File: config.mk
export PLATFORM = asap7
export DESIGN_NAME = alu_muldiv_seq
export DESIGN_NICKNAME = d
export VERILOG_FILES = /design/src/rtl/alu_muldiv_seq.sv
export SDC_FILE = /design/constraint.sdc
export NUM_CORES = 1
export LEC_CHECK = 0
export ABC_AREA = 1
export BUFFER_PORTS_ARGS = -buffer_cell BUFx4_ASAP7_75t_R
export CAP_MARGIN = 20
export CORE_MARGIN = 1
export CORE_UTILIZATION = 53
export CORNER = TC
export CTS_CLUSTER_DIAMETER = 25
export DETAILED_ROUTE_END_ITERATION = 6
export HOLD_SLACK_MARGIN = 10.0
export PLACE_DENSITY = 0.73
export SYNTH_ARGS = -nofsm -noshare
export SYNTH_HDL_FRONTEND = slang
export SYNTH_SLANG_ARGS = --single-unit
export TNS_END_PERCENT = 10
File: constraint.sdc
# times in ps, capacitances in fF
create_clock -name clk -period 445 [get_ports clk]
set_clock_uncertainty 15 [all_clocks]
set_input_delay 44.5 -clock clk [delete_from_list [all_inputs] [get_ports clk]]
set_output_delay 44.5 -clock clk [all_outputs]
set_load 1 [all_outputs]
File: src/rtl/alu_muldiv_seq.sv
`default_nettype none
// ============================================================================
// Module      : alu_muldiv_seq
// Description : Iterative MULT/MULTU/DIV/DIVU unit. It handles one partial
//               product or one quotient bit per cycle and writes HI/LO.
// Revision    : 1.0 - initial release
// ============================================================================
module alu_muldiv_seq #(
    parameter int DATA_WIDTH = 32
) (
    input  logic                  clk,
    input  logic                  rst,
    input  logic                  in_valid,
    output logic                  in_ready,
    input  logic [1:0]            op,
    input  logic [DATA_WIDTH-1:0] a,
    input  logic [DATA_WIDTH-1:0] b,
    input  logic                  cancel,
    output logic                  out_valid,
    input  logic                  out_ready,
    output logic [DATA_WIDTH-1:0] hi,
    output logic [DATA_WIDTH-1:0] lo,
    output logic                  div_by_zero
);

    localparam int W  = DATA_WIDTH;
    localparam int CW = $clog2(W);
    localparam logic [CW-1:0] LAST_STEP = CW'(W - 1);

    typedef enum logic [1:0] {
        ST_IDLE = 2'd0,
        ST_CALC = 2'd1,
        ST_FIX  = 2'd2,
        ST_DONE = 2'd3
    } state_t;

    state_t          state_q, state_d;
    logic [1:0]      op_q, op_d;
    logic [CW-1:0]   cnt_q, cnt_d;
    logic [2*W-1:0]  acc_q, acc_d;      // product, or quotient in the low half
    logic [W-1:0]    rem_q, rem_d;
    logic [W-1:0]    mcand_q, mcand_d;  // multiplicand or divisor magnitude
    logic            neg_res_q, neg_res_d;
    logic            neg_rem_q, neg_rem_d;
    logic            dbz_pend_q, dbz_pend_d;
    logic [W-1:0]    hi_q, hi_d;
    logic [W-1:0]    lo_q, lo_d;
    logic            dbz_q, dbz_d;

    logic            w_a_neg, w_b_neg;
    logic [W-1:0]    w_a_abs, w_b_abs;
    logic [W:0]      w_mul_sum;
    logic [W:0]      w_div_diff;
    logic [W-1:0]    w_div_keep;
    logic [2*W-1:0]  w_prod_fix;
    logic [W-1:0]    w_quo_fix, w_rem_fix;

    assign w_a_neg = ~op[0] & a[W-1];
    assign w_b_neg = ~op[0] & b[W-1];
    assign w_a_abs = w_a_neg ? -a : a;
    assign w_b_abs = w_b_neg ? -b : b;

    assign w_mul_sum  = {1'b0, acc_q[2*W-1:W]} + {1'b0, (acc_q[0] ? mcand_q : {W{1'b0}})};
    // The shifted partial remainder is W+1 bits; a borrow in the top bit means restore.
    assign w_div_diff = {rem_q, acc_q[W-1]} - {1'b0, mcand_q};
    assign w_div_keep = {rem_q[W-2:0], acc_q[W-1]};

    assign w_prod_fix = neg_res_q ? -acc_q : acc_q;
    assign w_quo_fix  = neg_res_q ? -acc_q[W-1:0] : acc_q[W-1:0];
    assign w_rem_fix  = neg_rem_q ? -rem_q : rem_q;

    always_comb begin
        state_d    = state_q;
        op_d       = op_q;
        cnt_d      = cnt_q;
        acc_d      = acc_q;
        rem_d      = rem_q;
        mcand_d    = mcand_q;
        neg_res_d  = neg_res_q;
        neg_rem_d  = neg_rem_q;
        dbz_pend_d = dbz_pend_q;
        hi_d       = hi_q;
        lo_d       = lo_q;
        dbz_d      = dbz_q;

        case (state_q)
            ST_IDLE: begin
                if (in_valid) begin
                    state_d    = ST_CALC;
                    op_d       = op;
                    cnt_d      = '0;
                    rem_d      = '0;
                    neg_res_d  = w_a_neg ^ w_b_neg;
                    neg_rem_d  = w_a_neg;
                    dbz_pend_d = op[1] && (b == '0);
                    if (op[1]) begin
                        // A zero divisor keeps the raw dividend so it can be reported in HI.
                        acc_d   = {{W{1'b0}}, ((b == '0) ? a : w_a_abs)};
                        mcand_d = w_b_abs;
                    end else begin
                        acc_d   = {{W{1'b0}}, w_b_abs};
                        mcand_d = w_a_abs;
                    end
                end
            end
            ST_CALC: begin
                if (cancel) begin
                    state_d = ST_IDLE;
                end else if (dbz_pend_q) begin
                    state_d = ST_DONE;
                    hi_d    = acc_q[W-1:0];
                    lo_d    = {W{1'b1}};
                    dbz_d   = 1'b1;
                end else begin
                    cnt_d = cnt_q + CW'(1);
                    if (op_q[1]) begin
                        if (w_div_diff[W]) begin
                            rem_d = w_div_keep;
                            acc_d = {acc_q[2*W-1:W], acc_q[W-2:0], 1'b0};
                        end else begin
                            rem_d = w_div_diff[W-1:0];
                            acc_d = {acc_q[2*W-1:W], acc_q[W-2:0], 1'b1};
                        end
                    end else begin
                        acc_d = {w_mul_sum, acc_q[W-1:1]};
                    end
                    if (cnt_q == LAST_STEP) begin
                        state_d = ST_FIX;
                    end
                end
            end
            ST_FIX: begin
                if (cancel) begin
                    state_d = ST_IDLE;
                end else begin
                    state_d = ST_DONE;
                    dbz_d   = 1'b0;
                    if (op_q[1]) begin
                        hi_d = w_rem_fix;
                        lo_d = w_quo_fix;
                    end else begin
                        hi_d = w_prod_fix[2*W-1:W];
                        lo_d = w_prod_fix[W-1:0];
                    end
                end
            end
            ST_DONE: begin
                if (out_ready) begin
                    state_d = ST_IDLE;
                end
            end
            default: state_d = ST_IDLE;
        endcase
    end

    always_ff @(posedge clk) begin
        if (rst) begin
            state_q    <= ST_IDLE;
            op_q       <= '0;
            cnt_q      <= '0;
            acc_q      <= '0;
            rem_q      <= '0;
            mcand_q    <= '0;
            neg_res_q  <= 1'b0;
            neg_rem_q  <= 1'b0;
            dbz_pend_q <= 1'b0;
            hi_q       <= '0;
            lo_q       <= '0;
            dbz_q      <= 1'b0;
        end else begin
            state_q    <= state_d;
            op_q       <= op_d;
            cnt_q      <= cnt_d;
            acc_q      <= acc_d;
            rem_q      <= rem_d;
            mcand_q    <= mcand_d;
            neg_res_q  <= neg_res_d;
            neg_rem_q  <= neg_rem_d;
            dbz_pend_q <= dbz_pend_d;
            hi_q       <= hi_d;
            lo_q       <= lo_d;
            dbz_q      <= dbz_d;
        end
    end

    assign in_ready    = (state_q == ST_IDLE);
    assign out_valid   = (state_q == ST_DONE);
    assign hi          = hi_q;
    assign lo          = lo_q;
    assign div_by_zero = dbz_q;

endmodule
`default_nettype wire

==> results_dict.tcl, run 1 <==
set metrics [dict create \
    ir_drop_mv 4.76 \
    path_cells "INVx1 > NOR2x1 > AO21x1 > OAI21x1 > OAI21x1 > NAND2x1 > AOI21x1 > OAI21x1 > NAND2x2 > BUFx10 > NAND2x1 > NAND2x1 > AOI21x1" \
    clock-root-buffer "BUFx8" \
    tritoncts "built" \
    synthArstFlopShare 0 \
    worstPathRequired_ps 494 \
    setup_viol 0 \
    grt_pass1_vias 24500 \
    outcome "finished clean" \
    grt-ovfl-total 0 \
    power_density_nw_per_um2 9110 \
    yosys.area.top_type_share 0.178 \
    critPathTopFamily "compound AO/OA/AOI/OAI gates" \
    dr_wl_m4_mm 1.42 \
    die_area_um2 733 \
    htreeDepth 1 \
    syn-cell-area_um2 333 \
    vias_per_cell 8.29 \
    rows 92 \
    rsz0062_at_grt "true" \
    drt_iter0_markers 543 \
    grt_max_degree 65 \
    critPathMaxStageDelay_ps 71 \
    fin_crit_ps 438 \
    fp.dieW_um 27.1 \
    synth_seq_area_share 0.178 \
    yosysTopAreaCell "DFFHQNx1" \
    final_max_slew_viol_count 0 \
    stdcell_area_um2 358 \
    synth.most_common_cell "INVx1" \
    drive_above_1_share 0.262 \
    cts_max_path_buffers 3 \
    leakage_nw 354 \
    drc_errors 0 \
    ys.flop_type "DFFHQNx1" \
    worstSetupStartpointType "flip-flop" \
    critPathBufInv 2 \
    clock-sinks 204 \
    wl_m2_mm 3.38 \
    holdWs_ps 11.8 \
    m3_length_mm 4.62 \
    max_freq_ghz 2.28 \
    avgSynthCellArea_um2 0.109 \
    endpoint_kind "flip-flop" \
    max-cap-violations 0 \
    post-dp-hpwl_mm 7.95 \
    synth-seq-cells 204 \
    ant_nets 0 \
    areaGrowthSynthToFinish_pct 7.49 \
    hold_path_startpoint "a[3]" \
    synthTopCellsByCount "INVx1, NAND2x1, AO21x1" \
    dr.pass1.iters 4 \
    relSlewSlack 0.263 \
    tightest_slew_ps 236 \
    grt_pass1_wl_mm 14.1 \
    n_antenna_cell 0 \
    initial_core_util 0.536 \
    startpoint "mcand_q[3]" \
    fin_crit_sh 0.984 \
    cts_inserted_buffers 14 \
    die_h_um 27.1 \
    hold_path_class "in -> reg" \
    routabilityCongestion 0.675 \
    cp_slowest_cell "DFFHQNx1" \
    clk_pin_slew_ps 18 \
    synth.area.top_cells "DFFHQNx1, AOI21x1, NAND2x1" \
    cp_max_fo 13 \
    dp_cells 3330 \
    postSynthCellCount 3055 \
    wl_per_cell_um 2.85 \
    portBuffers 137 \
    synth.distinct_cells 46 \
    num_vias 28200 \
    ios 138 \
    clk_latency_ps 88 \
    place_area_um2 349 \
    grt_util_all_layers 0.154 \
    fin_cells 3397 \
    synth_nets 3127 \
    crit-reg2reg-launch "mcand_q[3]" \
    cp.arrival_ps 487 \
    final_nets 3279 \
    hold_violations 0 \
    path_class "reg -> reg" \
    postLayoutCoreUtil 0.576 \
    finalWirelength_mm 9.67 \
    ys_warn_count 1 \
    core_um2 622 \
]
==> layout by cell type (no fill, tap or decap), types with 18 or more instances in the layout <==
cell / instances
AND2x2: 175
AND3x1: 92
AND4x1: 23
AO21x1: 317
AO22x1: 20
AOI21x1: 311
AOI221x1: 45
BUFx2: 45
BUFx3: 107
BUFx4: 136
DFFHQNx1: 203
INVx1: 419
NAND2x1: 321
NAND2x2: 24
NAND3x1: 31
NOR2x1: 235
OA21x2: 148
OAI21x1: 205
OR3x1: 67
XNOR2x1: 18
XNOR2x2: 34
XOR2x2: 81
==> per-layer routing <==
layer,part of all wire,GRT usage
M2,0.35,0.362
M3,0.48,0.311
M4,0.15,0.0474
M5,0.026,0.0262
M6,0.00010,0
M7,0,0
==> logic make-up after synthesis <==
| kind of cell | count (synthesis) | synth area share |
|---|---|---|
| AOI/OAI and AO/OA | 1096 | 0.367 |
| xor gates and xnor gates | 133 | 0.0648 |
| adders and majority gates | 2 | 0.00101 |
| buffers and inverters | 600 | 0.103 |
| DFF | 204 | 0.178 |
| and+or+nand+nor | 1020 | 0.286 |
==> worst min-delay path, stage by stage <==
cell and delay, ps:
BUFx4 23, INVx1 14, AOI21x1 13, OAI21x1 19
AOI21x1 11
==> where the power goes <==
part	leakage [nW]	total, mW	internal, mW	switching (mW)
Sequential	45.2	0.802	0.704	0.0980
Clock	9.21	0.491	0.273	0.218
Combinational	299	1.97	0.760	1.21
Total	354	3.26	1.74	1.53
==> registers in the layout, indices dropped and copies added, names as in the netlist <==
signal / cells
mcand_q: 32
neg_rem_q: 1
lo: 32
div_by_zero: 1
op_q: 1
state_q: 2
hi: 32
neg_res_q: 1
cnt_q: 5
dbz_pend_q: 1
acc_q: 64
rem_q: 32
==> area by class of cell <==
type                       instances  area (um2)
inverter                         435        19.3
clock buffer                      20        5.61
tap                              184        5.37
timing repair buffer             301        28.5
multi-input combinational       2251         240
clock inverter                     2       0.496
sequential                       204        59.5
fill                            3274         264
==> worst paths after layout <==
check              endpoint  slack, ps  cells after the start
hold / removal     acc_q[3]         12                      5
hold reg to reg    cnt_q[1]         45                      1
setup reg to reg  rem_q[19]          7                     13
setup / recovery  rem_q[19]          7                     13
==> per-stage QoR <==
stage	total power [mW]	worst slack, ps	setup TNS [ps]
finish	3.26	7.30	0
global route	3.34	-3.33	-22.9
CTS	3.23	13.6	0
detailed placement	2.74	13.8	0
global placement	2.73	16.8	0
floorplan	2.38	23.0	0
==> repair_timing <==
| action | CTS | global route |
|---|---|---|
| hold buffers | 43 | 1 |
| resized for setup | 0 | 4 |
| setup buffers | 0 | 1 |
| setup endpoints to repair | 0 | 20 |
| hold endpoints to repair | 65 | 1 |
(Power assumes the default switching activity.)
==> run 2: changes to the inputs <==
Settings changed: PLACE_DENSITY 0.73 to 0.79.
==> run 2 against run 1 <==
Compared with the run above: global-route usage up 0.47 points; combinational power about the same; flip-flop and latch count unchanged; cell count down 0.18%; register-to-register slack worse by 6 ps; critical path type unchanged; via count up 0.92%; non-clock buffer count down 8; first-iteration DRC count up 12%; power down 0.31%; maximum frequency down 1.4%; sequential power up 1%.
==> results_dict.tcl, run 2 (synthesis gave the netlist of run 1 again) <==
set metrics [dict create \
    endpoint_kind "flip-flop" \
    hold_violations 0 \
    grt_busiest_layer "M2" \
    reg2regPathDepth 13 \
    setup_viol 0 \
    max-cap-violations 0 \
    post-dp-hpwl_mm 8.25 \
    reg2reg_slack_ps 1 \
    clk_pin_slew_ps 17 \
    fin_crit_sh 0.997 \
    n_antenna_cell 0 \
    power_density_nw_per_um2 9100 \
    grtUsagem3 0.325 \
    tightest_slew_ps 178 \
    wl_per_cell_um 2.94 \
    final_max_slew_viol_count 0 \
    clock-root-buffer "BUFx8" \
    initial_core_util 0.536 \
    post-cts-setup-buffer-count 0 \
    cp.arrival_ps 503 \
    clk_latency_ps 86 \
    final_common_cell "INVx1" \
    max_freq_ghz 2.25 \
    dr.pass1.iters 4 \
    grt_util_m4 0.0663 \
    final_nets 3271 \
    finalWirelength_mm 9.96 \
    relSlewSlack 0.445 \
    worstPathRequired_ps 504 \
    drt_iter0_markers 607 \
    grt_pass1_wl_mm 14.6 \
    grt-ovfl-total 0 \
    die_h_um 27.1 \
    crit-reg2reg-launch "acc_q[0]" \
    routabilityCongestion 0.695 \
    ant_nets 0 \
    fin_crit_ps 444 \
    rsz0062_at_grt "true" \
    tritoncts "built" \
    grt_pass1_vias 25100 \
    finalPower_mw 3.25 \
    timing.rr.end "acc_q[59]" \
    mostFrequentLayoutCells "INVx1, NAND2x1, AO21x1" \
    min_to "acc_q[23]" \
    worstSetupStartpointType "flip-flop" \
    m2_usage 0.340 \
    drc_errors 0 \
    largest_register_ffs 64 \
    grt_max_degree 61 \
    whs_path_depth 4 \
    num_vias 28400 \
    hold_path_class "in -> reg" \
    drive_above_1_share 0.262 \
    cp_max_fo 23 \
    grt_util_all_layers 0.159 \
    outcome "finished clean" \
    hold_path_startpoint "a[23]" \
    largest-register "acc_q" \
    fp.dieW_um 27.1 \
    cts_max_path_buffers 3 \
    leakage_nw 353 \
    postLayoutCoreUtil 0.575 \
    vias_per_cell 8.38 \
    htreeDepth 1 \
    path_class "reg -> reg" \
    rows 92 \
    areaGrowthSynthToFinish_pct 7.24 \
    core_um2 622 \
    ir_drop_mv 4.79 \
    ios 138 \
    die_area_um2 733 \
    clock-sinks 204 \
    portBuffers 137 \
    n_fill_cell 3157 \
    cts_inserted_buffers 14 \
]
[run 2: how the worst max path moves through the flow]
stage | from | end | cells past startpoint
after floorplan | acc_q[31] | rem_q[10] | 16
after global placement | b[0] | acc_q[16] | 14
after detailed placement | b[0] | acc_q[16] | 14
after CTS | acc_q[0] | acc_q[59] | 13
after global routing | acc_q[31] | rem_q[31] | 14
final | acc_q[0] | acc_q[59] | 13
[run 2: layout make-up]
type / count / area [um2] / share of cell area
multi-input cells: 2251 / 240 / 0.670
inverters: 435 / 19.3 / 0.0539
repair buffers: 293 / 27.9 / 0.0781
flip-flops and latches: 204 / 59.5 / 0.166
clock inverters: 2 / 0.190 / 0.000530
clock buffers: 22 / 5.64 / 0.0158
well taps: 184 / 5.37 / 0.0150
[run 2: report_power, final]
part	leakage (nW)	internal, mW	switching [mW]
Combinational	298	0.754	1.21
Sequential	45.3	0.705	0.105
Clock	8.93	0.268	0.212
Total	353	1.73	1.53
[run 2: per-stage QoR]
stage / cell area [um2] / hold slack (ps) / worst slack [ps] / TNS [ps] / std cells
floorplan: 333 / 41.3 / 23.0 / 0 / 3055
global placement: 349 / 43.6 / 11.4 / 0 / 3328
detailed placement: 349 / 43.6 / 9.45 / 0 / 3328
CTS: 357 / 10.3 / 12.7 / 0 / 3391
global route: 358 / 10.9 / -1.00 / -1.00 / 3391
finish: 358 / 10.5 / 1.25 / 0 / 3391
[run 2: critical path, cell delays in order (launching register included)]
cell and delay, ps:
DFFHQNx2 76, BUFx4f 38, OR3x1 51, NAND2x1 41, NOR2x1 30, NAND2x1 23
INVx1 18, AOI21x1 24, INVx1 22, AOI21x1 18, NAND2x1 15, OR2x2 26
NAND2x1 12, AOI21x1 11
[run 2: what timing repair did]
action | CTS | global route
hold buffers | 39 | 0
gates resized for setup | 0 | 4
hold endpoints to repair | 52 | 0
setup endpoints to repair | 0 | 7
[run 2: routing by layer]
layer  part of all wire  wire length (um)
M2                 0.31              3100
M3                 0.48              4800
M4                 0.17              1660
M5                0.038               383
M6               0.0012                12
M7                    0                 0
==> run 3: changes to the inputs <==
Settings changed: SETUP_SLACK_MARGIN from default to 50.0.
==> run 3 against run 2 <==
Compared with the run above: sequential power about the same; clock power up 4%; largest cell class unchanged; maximum frequency up 4.4%; sequential share of layout area down 0.35 points; largest power group unchanged; combinational power up 5%; utilization up 1.3 points; critical path depth down 7.
==> results_dict.tcl, run 3 (synthesis gave the netlist of run 1 again) <==
set metrics [dict create \
    dr.pass1.iters 4 \
    n_antenna_cell 0 \
    drc_errors 0 \
    cp_max_fo 53 \
    fin_cells 3449 \
    largest-register "acc_q" \
    dr_wl_m4_mm 1.72 \
    max-cap-violations 0 \
    post-dp-hpwl_mm 8.14 \
    ios 138 \
    areaGrowthSynthToFinish_pct 9.64 \
    clock-sinks 204 \
    wl_per_cell_um 2.88 \
    grt_pass1_wl_mm 14.5 \
    final_max_slew_viol_count 0 \
    hold_violations 0 \
    critPathBufInv 1 \
    fp.dieW_um 27.1 \
    fin_setup_tns_ps 0 \
    initial_core_util 0.536 \
    clkPwrFrac 0.148 \
    outcome "finished clean" \
    critPathMaxStageDelay_ps 78 \
    rows 92 \
    portBuffers 137 \
    power_density_nw_per_um2 9180 \
    critPathTopFamily "compound AO/OA/AOI/OAI gates" \
    die_area_um2 733 \
    clk_pin_slew_ps 16 \
    wl_m2_mm 2.94 \
    core_um2 622 \
    place_area_um2 349 \
    m3_length_mm 4.72 \
    setup_viol 0 \
    largest_register_ffs 64 \
    routabilityCongestion 0.713 \
    drive_above_1_share 0.286 \
    leakage_nw 369 \
    final_nets 3331 \
    grt_util_all_layers 0.158 \
    ant_nets 0 \
    rsz0062_at_grt "true" \
    path_cells "NOR2x2 > AND3x1 > NOR2x1 > BUFx4 > AOI221x1 > AOI21x1" \
    grt-ovfl-total 0 \
    ir_drop_mv 3.80 \
    fin_crit_sh 0.955 \
    cp.arrival_ps 480 \
    max_freq_ghz 2.35 \
    fin_crit_ps 425 \
    cts_max_path_buffers 3 \
    p_switching_mw 1.56 \
    num_vias 28300 \
    swShare 0.464 \
    final_common_cell "INVx1" \
    stdcell_area_um2 366 \
    worstSetupStartpointType "flip-flop" \
    relSlewSlack 0.246 \
    cts_inserted_buffers 14 \
    clk_latency_ps 87 \
    clock-root-buffer "BUFx8" \
    p_seq_frac 0.241 \
    grt_max_degree 61 \
    vias_per_cell 8.20 \
    path_class "reg -> reg" \
    die_h_um 27.1 \
    n_fill_cell 3065 \
    cp_slowest_cell "AOI221x1" \
    finalWirelength_mm 9.92 \
    intPower_mw 1.80 \
    drt_iter0_markers 674 \
    power_frac_comb 0.611 \
    tritoncts "built" \
    tightest_slew_ps 241 \
    grt_pass1_vias 25000 \
    worstPathRequired_ps 500 \
    dp_cells 3332 \
    endpoint_kind "flip-flop" \
    postLayoutCoreUtil 0.587 \
    mostFrequentLayoutCells "INVx1, AO21x1, AOI21x1" \
    hold_path_class "in -> reg" \
    htreeDepth 1 \
]
[run 3: power groups by stage]
stage	logic, mW	registers [mW]	clock network, mW
CTS	1.98	0.804	0.492
global placement	1.90	0.819	0
floorplan	1.58	0.803	0
detailed placement	1.92	0.821	0
global route	2.11	0.810	0.508
finish	2.05	0.808	0.497
[run 3: tightest hold or removal path, delay by kind of cell]
family / cells / cell delay [ps]
and+or+nand+nor: 1 / 14
AOI/OAI and AO/OA: 3 / 40
buffers and inverters: 1 / 25
[run 3: repair_timing]
item,CTS,global route
gates resized for setup,41,26
setup endpoints to repair,77,94
hold buffers,30,2
cloned,1,0
hold endpoints to repair,29,2
setup buffers,40,22
pin swaps,50,41
[run 3: through the flow]
step	worst slack, ps	hold WS (ps)	total power, mW
finish	19.9	11.1	3.36
global route	20.2	10.5	3.42
CTS	35.3	10.1	3.28
detailed placement	4.90	43.4	2.74
global placement	10.3	43.3	2.72
floorplan	44.7	41.3	2.38
[run 3: worst paths after layout]
path / end / slack (ps) / depth (start not counted) / from
setup / recovery: acc_q[5] / 20 / 6 / state_q[0]
hold / removal: acc_q[28] / 11 / 5 / a[28]
setup reg to reg: acc_q[5] / 20 / 6 / state_q[0]
hold reg to reg: lo[17] / 43 / 1 / lo[17]
[run 3: area by class of cell]
class | instances | area (um2) | share of cell area
multi-input cells | 2251 | 241 | 0.660
flip-flops and latches | 204 | 59.6 | 0.163
repair buffers | 353 | 33.7 | 0.0922
inverters | 435 | 19.5 | 0.0534
clock buffers | 20 | 5.92 | 0.0162
well taps | 184 | 5.37 | 0.0147
clock inverters | 2 | 0.146 | 0.000399
[run 3: routing by layer]
metal  track usage  part of all wire  vias to the layer above
M7               0                 0                        -
M6               0            0.0012                        2
M5          0.0536             0.053                       12
M4          0.0720              0.17                      313
M3           0.318              0.48                     2480
M2           0.330              0.30                    15000
M1               -                 -                    10500
